File: src/rtl/alu_req_scheduler.sv
`default_nettype none
// ============================================================================
// Module      : alu_req_scheduler
// Description : Round-robin scheduler sharing one ALU datapath between N_REQ
//               requesters; sequences register enables and returns tagged
//               responses, guarding the result-feedback path per requester.
// Revision    : 1.0 - initial release
// ============================================================================
module alu_req_scheduler #(
   parameter int N_REQ     = 4,
   parameter int MAX_CHAIN = 4,
   localparam int ID_W     = (N_REQ > 1) ? $clog2(N_REQ) : 1
) (
   input  logic                 clk,
   input  logic                 rst,
   input  logic [N_REQ-1:0]     req_valid,
   input  logic [6*N_REQ-1:0]   req_cmd,
   output logic [N_REQ-1:0]     req_ready,
   output logic [5:0]           alu_cmd,
   output logic                 datain_reg_en,
   output logic                 aluin_reg_en,
   output logic                 aluout_reg_en,
   input  logic                 alu_error,
   output logic                 resp_valid,
   output logic [ID_W-1:0]      resp_id,
   output logic                 resp_error,
   output logic                 resp_stale,
   output logic                 busy
);

   localparam int CNT_W = $clog2(MAX_CHAIN + 1);

   typedef enum logic [2:0] {
      S_IDLE   = 3'd0,
      S_DATAIN = 3'd1,
      S_ALUIN  = 3'd2,
      S_RESULT = 3'd3,
      S_RESP   = 3'd4
   } state_t;

   state_t             r_state;
   logic [ID_W-1:0]    r_rr_ptr;
   logic [ID_W-1:0]    r_last_owner;
   logic [ID_W-1:0]    r_cur_id;
   logic [CNT_W-1:0]   r_chain_cnt;
   logic               r_result_valid;
   logic               r_stale;
   logic [5:0]         r_alu_cmd;

   logic [5:0]         w_cmd [N_REQ];
   logic [N_REQ-1:0]   w_fb;
   logic               w_rr_found;
   logic [ID_W-1:0]    w_rr_win;
   logic               w_chain;
   logic [ID_W-1:0]    w_win;
   logic               w_grant;
   logic               w_stale;
   logic [ID_W-1:0]    w_next_ptr;

   generate
      for (genvar gi = 0; gi < N_REQ; gi++) begin : g_req
         assign w_cmd[gi]     = req_cmd[6*gi +: 6];
         assign w_fb[gi]      = (w_cmd[gi][5:4] == 2'b11) || (w_cmd[gi][3:2] == 2'b11);
         assign req_ready[gi] = w_grant && (w_win == ID_W'(gi));
      end
   endgenerate

   always_comb begin : arb
      int idx;
      idx        = 0;
      w_rr_found = 1'b0;
      w_rr_win   = '0;
      for (int k = 0; k < N_REQ; k++) begin
         idx = int'(r_rr_ptr) + k;
         if (idx >= N_REQ) idx = idx - N_REQ;
         if (!w_rr_found && req_valid[ID_W'(idx)]) begin
            w_rr_found = 1'b1;
            w_rr_win   = ID_W'(idx);
         end
      end
      // The last producer may keep feeding on its own result for a bounded run
      w_chain = r_result_valid && req_valid[r_last_owner] && w_fb[r_last_owner]
                && (r_chain_cnt < CNT_W'(MAX_CHAIN));
      w_win      = w_chain ? r_last_owner : w_rr_win;
      w_grant    = (r_state == S_IDLE) && !rst && (w_chain || w_rr_found);
      w_stale    = w_fb[w_win] && !(r_result_valid && (r_last_owner == w_win));
      w_next_ptr = (w_win == ID_W'(N_REQ - 1)) ? '0 : w_win + ID_W'(1);
   end

   always_ff @(posedge clk) begin
      if (rst) begin
         r_state        <= S_IDLE;
         r_rr_ptr       <= '0;
         r_last_owner   <= '0;
         r_cur_id       <= '0;
         r_chain_cnt    <= '0;
         r_result_valid <= 1'b0;
         r_stale        <= 1'b0;
         r_alu_cmd      <= '0;
      end else begin
         case (r_state)
            S_IDLE: begin
               if (w_grant) begin
                  r_rr_ptr    <= w_next_ptr;
                  r_alu_cmd   <= w_cmd[w_win];
                  r_cur_id    <= w_win;
                  r_chain_cnt <= w_chain ? r_chain_cnt + CNT_W'(1) : '0;
                  r_stale     <= w_stale;
                  // A stale feedback request never touches the ALU registers
                  r_state     <= w_stale ? S_RESP : S_DATAIN;
               end
            end
            S_DATAIN: r_state <= S_ALUIN;
            S_ALUIN:  r_state <= S_RESULT;
            S_RESULT: begin
               r_last_owner   <= r_cur_id;
               r_result_valid <= 1'b1;
               r_state        <= S_RESP;
            end
            S_RESP:   r_state <= S_IDLE;
            default:  r_state <= S_IDLE;
         endcase
      end
   end

   assign alu_cmd       = r_alu_cmd;
   assign datain_reg_en = (r_state == S_DATAIN);
   assign aluin_reg_en  = (r_state == S_ALUIN);
   assign aluout_reg_en = (r_state == S_RESULT);
   assign resp_valid    = (r_state == S_RESP);
   assign resp_id       = resp_valid ? r_cur_id : '0;
   assign resp_stale    = resp_valid && r_stale;
   assign resp_error    = resp_valid && !r_stale && alu_error;
   assign busy          = (r_state != S_IDLE);

endmodule
`default_nettype wire

File: config.mk
export PLATFORM = ihp-sg13g2
export DESIGN_NAME = alu_req_scheduler
export DESIGN_NICKNAME = d
export VERILOG_FILES = /design/src/rtl/alu_req_scheduler.sv
export SDC_FILE = /design/constraint.sdc
export NUM_CORES = 1
export LEC_CHECK = 0
export ABC_AREA = 0
export BUFFER_PORTS_ARGS = -buffer_cell sg13g2_buf_1
export CAP_MARGIN = 20
export CORE_UTILIZATION = 52
export DETAILED_ROUTE_END_ITERATION = 12
export GPL_ROUTABILITY_DRIVEN = 0
export GPL_TIMING_DRIVEN = 0
export PLACE_DENSITY_LB_ADDON = 0.25
export SETUP_SLACK_MARGIN = 0.15
export SLEW_MARGIN = 40
export SYNTH_ARGS = -nofsm -noshare
export SYNTH_HDL_FRONTEND = slang
export SYNTH_SLANG_ARGS = --single-unit
File: constraint.sdc
create_clock -name clk -period 1.6 [get_ports clk]
set_clock_uncertainty 0.1 [all_clocks]
set_input_delay 0.24 -clock clk [delete_from_list [all_inputs] [get_ports clk]]
set_output_delay 0.24 -clock clk [all_outputs]
set_load 0.05 [all_outputs]
==> impl_metrics.json, run 1 <==
{
  "peakVddDrop_uv": 7290,
  "drive_gt1_share_pct": 21.3,
  "fin_crit_sh_pct": 125,
  "cts_buffer_depth": 2,
  "synth_top_cell_area_share_pct": 40.0,
  "tap_cells": 0,
  "yosys-top-cells-area": "dfrbpq_1 40%, mux4_1 11%, o21ai_1 4.8%",
  "cap_viol_max_count": 0,
  "fp.dieW_um": 104,
  "synth_area_um2": 2450,
  "hp-class": "input pin to flip-flop",
  "yosysUniqueCellTypes": 29,
  "yosys_register_bits": 20,
  "finalSetupViolations": 15,
  "p_per_area_nw_per_um2": 743,
  "cts_max_level": 2,
  "clock_latency_ns": 0.22,
  "areaGrowthSynthToFinish_pct": 60.7,
  "antenna_found_initial": 0,
  "drv_fanout": 0,
  "cp.arrival_ns": 1.98,
  "synth_top_area_cell": "dfrbpq_1",
  "required_ns": 1.58,
  "maxSlewViolCount": 0,
  "fmax_mhz": 500,
  "cts_buffers": 5,
  "yosys-top-cells-count": "20 x dfrbpq_1, 13 x nand2_1, 13 x o21ai_1, 12 x inv_1",
  "fin_ws_ns": -0.402,
  "min_period_ns": 2.00,
  "synth.avg_cell_area_um2": 15.8,
  "critPathMaxFanout": 4,
  "clockRootBuffer": "buf_2",
  "finalHoldViolations": 0,
  "worstMarginPinSlew_ns": 0.392,
  "slowest_delay_ns": 0.25,
  "total_power_w": 0.00292,
  "rows": 17,
  "clkTransAtPathRegs_ns": 0.08,
  "dr.pass1.iters": 5,
  "outcome": "finished with violations",
  "hold_buffers": 0,
  "yosys_warnings": 1,
  "p_leak_nw": 69.7,
  "drc": 0,
  "violations": "setup timing",
  "wl_metal2_mm": 4.37,
  "cts_tree": "done",
  "via_per_inst": 7.14,
  "critical_path_class": "flip-flop to flip-flop",
  "synth.most_common_cell": "dfrbpq_1",
  "cpMostUsedCell": "buf_1",
  "synth_ff_type": "dfrbpq_1",
  "coreArea_um2": 4380,
  "grt_usage_pct": 10.5,
  "synth-seq-area-share_pct": 40.0,
  "topRoutingLayerUsed": "Metal5",
  "dp_slack_ns": -0.342,
  "crit_path_top_delay_cell": "dfrbpq_2",
  "crit_chain": "inv_4, nor3_2, o21ai_1, nand2_2, buf_1, buf_1, buf_1, buf_1, buf_1, buf_1, buf_1, o21ai_1, nand2_1, o21ai_1",
  "ios": 50,
  "rsz0062_at_grt": "yes",
  "ant_nets": 0,
  "cts_sinks": 20,
  "diodes": 0,
  "synthCells": 155,
  "io_buffers": 49,
  "grt_pass1_wl_mm": 12.2,
  "grt_max_degree": 9,
  "overflow": 0,
  "fillers": 114,
  "cp-start-kind": "flip-flop",
  "num_vias": 2048,
  "hpwlAfterDp_mm": 4.76,
  "routedWlPerCell_um": 34.9,
  "slew_headroom_pct": 84.4,
  "die_area_um2": 10700,
  "start_util_pct": 55.9,
  "grt_pass1_vias": 1746,
  "drtIter0Drc": 280,
  "die_h_um": 104,
  "wl_metal3_mm": 3.64,
  "route.metal4.wl_mm": 1.97,
  "nets": 317,
  "end_kind": "flip-flop",
  "totalWireLength_mm": 10.0
}
==> worst max-delay path: cells and delay by family, from the launching register on <==
family	cells	cell delay (ns)
flops	1	0.25
simple gates	3	0.34
buf+inv	8	0.60
compound gates	3	0.57
==> cell usage in the layout, fill, tap and decap left out, types with 3 or more instances in the layout <==
cell / netlist / routed
tiehi: 1 / 20
nor3_2: 0 / 9
buf_16: 0 / 4
buf_2: 1 / 15
o21ai_1: 13 / 13
buf_1: 4 / 87
and2_1: 8 / 8
and3_1: 6 / 6
buf_8: 0 / 14
nor2b_1: 6 / 5
nand2_2: 1 / 5
dfrbpq_2: 0 / 5
a21o_1: 7 / 7
dfrbpq_1: 20 / 15
nor2_1: 7 / 4
nor2_2: 0 / 3
mux4_1: 7 / 7
a21oi_1: 11 / 10
a22oi_1: 4 / 4
nand3_1: 3 / 3
inv_1: 12 / 10
nand2_1: 13 / 9
==> kinds of logic after synthesis <==
family                 Yosys count  share of synthesized area, %
AO/OA/AOI/OAI                   37                          15.5
XOR/XNOR                         2                          1.19
buffers and inverters           19                          5.41
flip-flops                      20                          40.0
multiplexers                     9                          12.4
other                            1                         0.296
AND/OR/NAND/NOR                 67                          25.3
==> timing repair <==
| action | 4_1_cts | 5_1_grt |
|---|---|---|
| hold endpoints to repair | 0 | 0 |
| gates resized for setup | 41 | 30 |
| setup buffers | 40 | 11 |
| endpoints found under the setup margin | 20 | 25 |
| pin swaps | 15 | 11 |
==> cell type report <==
cell class	instances	area, µm²	share of cell area [%]
repair buffers	105	1110	28.2
inverters	12	72.6	1.84
multi-input cells	115	1450	36.9
flip-flops and latches	20	989	25.1
plain buffers	7	99.8	2.53
tie cells	20	145	3.69
clock buffers	8	67.1	1.71
==> power by group <==
part / internal, W / total, W / switching (W)
clock network: 0.0000835 / 0.000217 / 0.000133
registers: 0.000901 / 0.00100 / 0.0000985
logic: 0.000773 / 0.00171 / 0.000935
==> per-layer routing <==
metal   track usage (%)  vias to the layer above
Metal5                0                        -
Metal3             12.5                      263
Metal2             29.7                      958
Metal1                -                      820
Metal4             2.50                        7
==> stage by stage <==
stage | area, µm² | setup TNS, ns | hold WS (ns) | std cells | utilization [%]
after floorplan | 2650 | 0 | 0.173 | 174 | -
after global placement | 3000 | -1.20 | 0.190 | 223 | 68.6
after detailed placement | 3040 | -2.72 | 0.188 | 228 | 69.4
after CTS | 3650 | -0.447 | 0.143 | 276 | 83.2
after global routing | 3940 | -4.51 | 0.185 | 287 | 89.9
final | 3940 | -3.70 | 0.188 | 287 | 89.9
==> final timing paths <==
path	from	end	slack (ns)	cells past startpoint
worst max-delay path	r_last_owner[1]	r_stale	-0.40	14
worst min-delay path	rst	r_last_owner[1]	0.19	3
worst max register to register	r_last_owner[1]	r_stale	-0.40	14
worst min register to register	r_chain_cnt[2]	r_chain_cnt[2]	0.22	2
==> flip-flops by register name, summed over array words and instances, names as in the netlist <==
signal and flops:
r_result_valid 1, r_last_owner 2, r_stale 1, r_rr_ptr 2
r_cur_id 2, alu_cmd 6, r_state 3, r_chain_cnt 3
No activity file was read; power rests on OpenSTA's default activity.
==> run 2, diff against run 1 <==
Settings changed: BUFFER_PORTS_ARGS -buffer_cell sg13g2_buf_1 to -buffer_cell sg13g2_buf_2.
==> impl_metrics.json, run 2 (synthesis gave the netlist of run 1 again) <==
{
  "cp-start-kind": "input pin",
  "cts_buffer_depth": 2,
  "cts_max_level": 2,
  "num_vias": 1858,
  "crit_family": "buffers and inverters",
  "drive_gt1_share_pct": 32.0,
  "tap_cells": 0,
  "drtIter0Drc": 261,
  "cap_viol_max_count": 0,
  "violations": "setup timing",
  "die_h_um": 104,
  "dp_slack_ns": -0.217,
  "antenna_found_initial": 0,
  "crit_buf_inv": 12,
  "cts_tree": "done",
  "p_per_area_nw_per_um2": 728,
  "rsz0062_at_grt": "yes",
  "totalWireLength_mm": 8.85,
  "clockRootBuffer": "buf_2",
  "peakVddDrop_uv": 5230,
  "dpl.cell_count": 228,
  "rows": 17,
  "end_kind": "flip-flop",
  "nets": 305,
  "hpwlAfterDp_mm": 4.78,
  "p_leak_nw": 76.9,
  "mostFrequentLayoutCells": "52 x buf_2, 42 x buf_1, 20 x tiehi, 15 x dfrbpq_1, 13 x o21ai_1",
  "cp.arrival_ns": 1.79,
  "routedWlPerCell_um": 32.2,
  "fin_crit_sh_pct": 113,
  "setup_tns_ns": -1.35,
  "cts_buffers": 5,
  "finalHoldViolations": 0,
  "fin_cells": 275,
  "fillers": 128,
  "slowest_delay_ns": 0.20,
  "fin_hold_ws_ns": 0.171,
  "drv_fanout": 0,
  "finalInstanceArea_um2": 3780,
  "maxSlewViolCount": 0,
  "clock_latency_ns": 0.20,
  "outcome": "finished with violations",
  "io_buffers": 49,
  "die_area_um2": 10700,
  "fmax_mhz": 553,
  "mostFrequentLayoutCell": "buf_2",
  "dr.pass1.iters": 4,
  "crit_path_top_delay_cell": "a22oi_1",
  "diodes": 0,
  "overflow": 0,
  "coreArea_um2": 4380,
  "fin_ws_ns": -0.207,
  "grt_pass1_vias": 1571,
  "drc": 0,
  "crit_chain": "buf_2, a22oi_1, nor3_2, o21ai_1, buf_1, buf_1, buf_1, buf_1, buf_1, buf_1, buf_1, buf_1, buf_1, buf_1, buf_1, a21oi_1, o21ai_1, a21oi_1",
  "placed_area_um2": 3130,
  "start_util_pct": 55.9,
  "grt_max_degree": 9,
  "min_period_ns": 1.81,
  "grt_usage_pct": 9.15,
  "slew_headroom_pct": 85.3,
  "worstMarginPinSlew_ns": 0.369,
  "clkTransAtPathRegs_ns": 0.07,
  "grt_pass1_wl_mm": 10.7,
  "hp-class": "input pin to flip-flop",
  "ant_nets": 0,
  "ios": 50,
  "critPathMaxFanout": 3,
  "cpMostUsedCell": "buf_1",
  "required_ns": 1.58,
  "areaGrowthSynthToFinish_pct": 54.3,
  "fp.dieW_um": 104,
  "via_per_inst": 6.76,
  "critical_path_class": "input pin to flip-flop",
  "cts_sinks": 20,
  "largest_reg_flops": 6,
  "finalSetupViolations": 15
}
## run 2: changes by cell type in the layout (fill, tap and decap cells not counted), moves of 2 or more
cell,previous run,this run
buf_1,87,42
buf_2,15,52
buf_8,14,9
nand2_1,9,12
nand2_2,5,2
buf_4,0,2
## run 2: metrics by stage
step / power (W) / util (%)
3_5_place_dp: 0.00216 / 71.4
4_1_cts: 0.00252 / 81.7
2_1_floorplan: 0.00184 / -
6_report: 0.00275 / 86.3
5_1_grt: 0.00286 / 86.3
3_3_place_gp: 0.00210 / 70.6
## run 2: worst min-delay path, delay by kind of cell
kind / cells / cell delay [ns]
AOI/OAI and AO/OA: 1 / 0.05
buffers and inverters: 2 / 0.16
## run 2: repair_timing
item,4_1_cts,5_1_grt
endpoints found under the hold margin,0,0
pin swaps,9,11
resized for setup,27,16
setup endpoints to repair,16,22
hold buffers,0,0
setup buffers,27,12
## run 2: metal layers
layer,global-route usage [%],wire length [µm],vias to the layer above
Metal1,-,-,794
Metal3,11.6,3070,198
Metal2,25.9,4080,863
Metal4,1.23,1660,3
Metal5,0,43,-
## run 2: worst paths after layout
kind              slack, ns              end             from  depth (start not counted)
setup / recovery      -0.21   r_chain_cnt[1]       req_cmd[5]                         18
hold / removal         0.17  r_last_owner[1]              rst                          3
setup reg to reg      -0.16   r_chain_cnt[1]  r_last_owner[1]                         17
hold reg to reg        0.22          r_stale          r_stale                          2
## run 2: area by class of cell
class / count / area (µm²) / area share [%]
clock buffer: 8 / 67.1 / 1.78
buffer: 7 / 99.8 / 2.64
multi-input combinational: 115 / 1420 / 37.6
sequential: 20 / 989 / 26.2
timing repair buffer: 93 / 987 / 26.1
tie: 20 / 145 / 3.84
inverter: 12 / 70.8 / 1.87
## run 2: where the power goes
| part | internal (W) | total (W) | switching [W] |
|---|---|---|---|
| registers | 0.000902 | 0.000994 | 0.0000919 |
| clock network | 0.0000835 | 0.000208 | 0.000125 |
| logic | 0.000701 | 0.00155 | 0.000850 |
| total | 0.00169 | 0.00275 | 0.00107 |
==> run 3, diff against run 2 <==
Settings changed: CORE_UTILIZATION 52 to 24.
==> impl_metrics.json, run 3 (synthesis gave the netlist of run 1 again) <==
{
  "end_kind": "output port",
  "finalHoldViolations": 0,
  "io_buffers": 49,
  "peakVddDrop_uv": 4930,
  "clkTransAtPathRegs_ns": 0.04,
  "cts_buffer_depth": 2,
  "metal4_usage_pct": 0.204,
  "outcome": "finished with violations",
  "drive_gt1_share_pct": 32.9,
  "dpl.cell_count": 228,
  "fin_cells": 280,
  "power.share.clock_pct": 9.5,
  "cp-start-kind": "input pin",
  "crit_path_top_delay_cell": "o21ai_1",
  "rsz0062_at_grt": "yes",
  "overflow": 0,
  "grt_use_metal2_pct": 11.7,
  "globalRoutemetal3Util_pct": 8.20,
  "die_area_um2": 18500,
  "fin_crit_sh_pct": 104,
  "slowest_delay_ns": 0.18,
  "required_ns": 1.26,
  "worstSetupStartpoint": "req_cmd[4]",
  "switchingPower_w": 0.000980,
  "maxSlewViolCount": 0,
  "areaGrowthSynthToFinish_pct": 61.9,
  "ff2ff_path_depth": 9,
  "sequentialPowerShare_pct": 35.8,
  "hold_buffers": 0,
  "crit_chain": "buf_2, a22oi_1, nor3_1, o21ai_1, o21ai_1, and2_1, buf_8, buf_16, nor3_2, buf_8",
  "ios": 50,
  "critPathMaxFanout": 4,
  "worstMarginPinSlew_ns": 0.358,
  "num_vias": 1494,
  "power_frac_comb_pct": 54.6,
  "mostFrequentLayoutCells": "45 x buf_2, 44 x buf_1, 20 x tiehi, 15 x dfrbpq_1, 14 x buf_8",
  "via_per_inst": 5.34,
  "grt_max_degree": 9,
  "crit_family": "compound AO/OA/AOI/OAI gates",
  "nets": 310,
  "min_period_ns": 1.67,
  "route.metal4.wl_um": 178,
  "busiest_layer": "Metal2",
  "totalWireLength_mm": 6.75,
  "cts_sinks": 20,
  "critical_path_class": "input pin to output port",
  "wl_metal2_mm": 3.72,
  "grt_usage_pct": 4.92,
  "diodes": 0,
  "clockRootBuffer": "buf_4",
  "largest_reg_flops": 6,
  "grt_pass1_vias": 1563,
  "crit_end": "req_ready[3]",
  "crit_buf_inv": 4,
  "p_per_area_nw_per_um2": 695,
  "drv_fanout": 0,
  "drc": 0,
  "hp-class": "input pin to flip-flop",
  "internal_power_w": 0.00178,
  "cap_viol_max_count": 0,
  "grt_pass1_wl_mm": 10.1,
  "routedWlPerCell_um": 24.1,
  "worstHoldPathCells": 3,
  "slew_headroom_pct": 85.7,
  "wl_metal3_mm": 2.85,
  "timing.rr.start": "r_last_owner[1]",
  "fin_ws_ns": -0.0699,
  "r2r_end": "r_state[0]",
  "coreArea_um2": 9860,
  "fin_hold_ws_ns": 0.190,
  "start_util_pct": 24.8,
  "mostFrequentLayoutCell": "buf_2",
  "cts_max_level": 2,
  "drtIter0Drc": 54,
  "cts_buffers": 5,
  "rows": 26,
  "clock_latency_ns": 0.19,
  "tap_cells": 0,
  "reg2reg_slack_ns": 0,
  "violations": "setup timing",
  "hpwlAfterDp_mm": 5.14,
  "ant_nets": 0,
  "switching_share_pct": 35.6,
  "antenna_found_initial": 0,
  "finalSetupViolations": 5,
  "fp.dieW_um": 136,
  "p_leak_nw": 391,
  "dp_slack_ns": -0.297,
  "crit_cells": 10,
  "fmax_mhz": 599,
  "dr.pass1.iters": 4,
  "cts_tree": "done",
  "die_h_um": 136,
  "cp.arrival_ns": 1.33
}
-- run 3: cell count changes in the layout (fill, tap and decap cells not counted), sizes merged --
cell | previous run | this run
buf | 108 | 113
-- run 3: power groups by stage --
stage               Clock [W]  Combinational (W)  Sequential (W)
global placement            0            0.00117        0.000991
finish               0.000263            0.00151        0.000988
floorplan                   0           0.000759         0.00108
detailed placement          0            0.00119        0.000992
global route         0.000292            0.00161         0.00101
CTS                  0.000267            0.00140        0.000989
-- run 3: tightest hold or removal path, stage by stage --
cell and delay (ns):
buf_2 0.06, buf_1 0.10, nor3_1 0.05
-- run 3: worst min path at each step --
stage	endpoint	startpoint	slack, ns
2_1_floorplan	r_chain_cnt[2]	r_chain_cnt[2]	0.17
5_1_grt	r_state[1]	rst	0.19
6_report	r_state[1]	rst	0.19
3_5_place_dp	r_chain_cnt[2]	r_chain_cnt[2]	0.19
3_3_place_gp	r_chain_cnt[2]	r_chain_cnt[2]	0.19
4_1_cts	r_state[1]	rst	0.18
-- run 3: what timing repair did --
| action | CTS | global route |
|---|---|---|
| setup buffers | 36 | 8 |
| setup endpoints to repair | 19 | 19 |
| cloned | 0 | 0 |
| pin swaps | 14 | 6 |
| resized for setup | 40 | 13 |
-- run 3: layout make-up --
class                      instances  area [µm²]
fill                             648        5890
multi-input combinational        115        1440
timing repair buffer              98        1130
sequential                        20         989
tie                               20         145
buffer                             7        99.8
clock buffer                       8        94.3
inverter                          12        70.8
-- run 3: metrics by stage --
| stage | total power, W | cell area [µm²] | TNS [ns] | utilization (%) |
|---|---|---|---|---|
| floorplan | 0.00184 | 2650 | 0 | - |
| global placement | 0.00216 | 3090 | -1.61 | 31.4 |
| detailed placement | 0.00219 | 3130 | -2.30 | 31.7 |
| CTS | 0.00266 | 3800 | -0.107 | 38.5 |
| global route | 0.00291 | 3970 | -1.04 | 40.2 |
| finish | 0.00276 | 3970 | -0.198 | 40.2 |
-- run 3: routing by layer --
layer   vias to the layer above  part of all wire [%]
Metal3                       33                    42
Metal5                        -                     0
Metal2                      650                    55
Metal4                        0                   2.6
Metal1                      811                     -
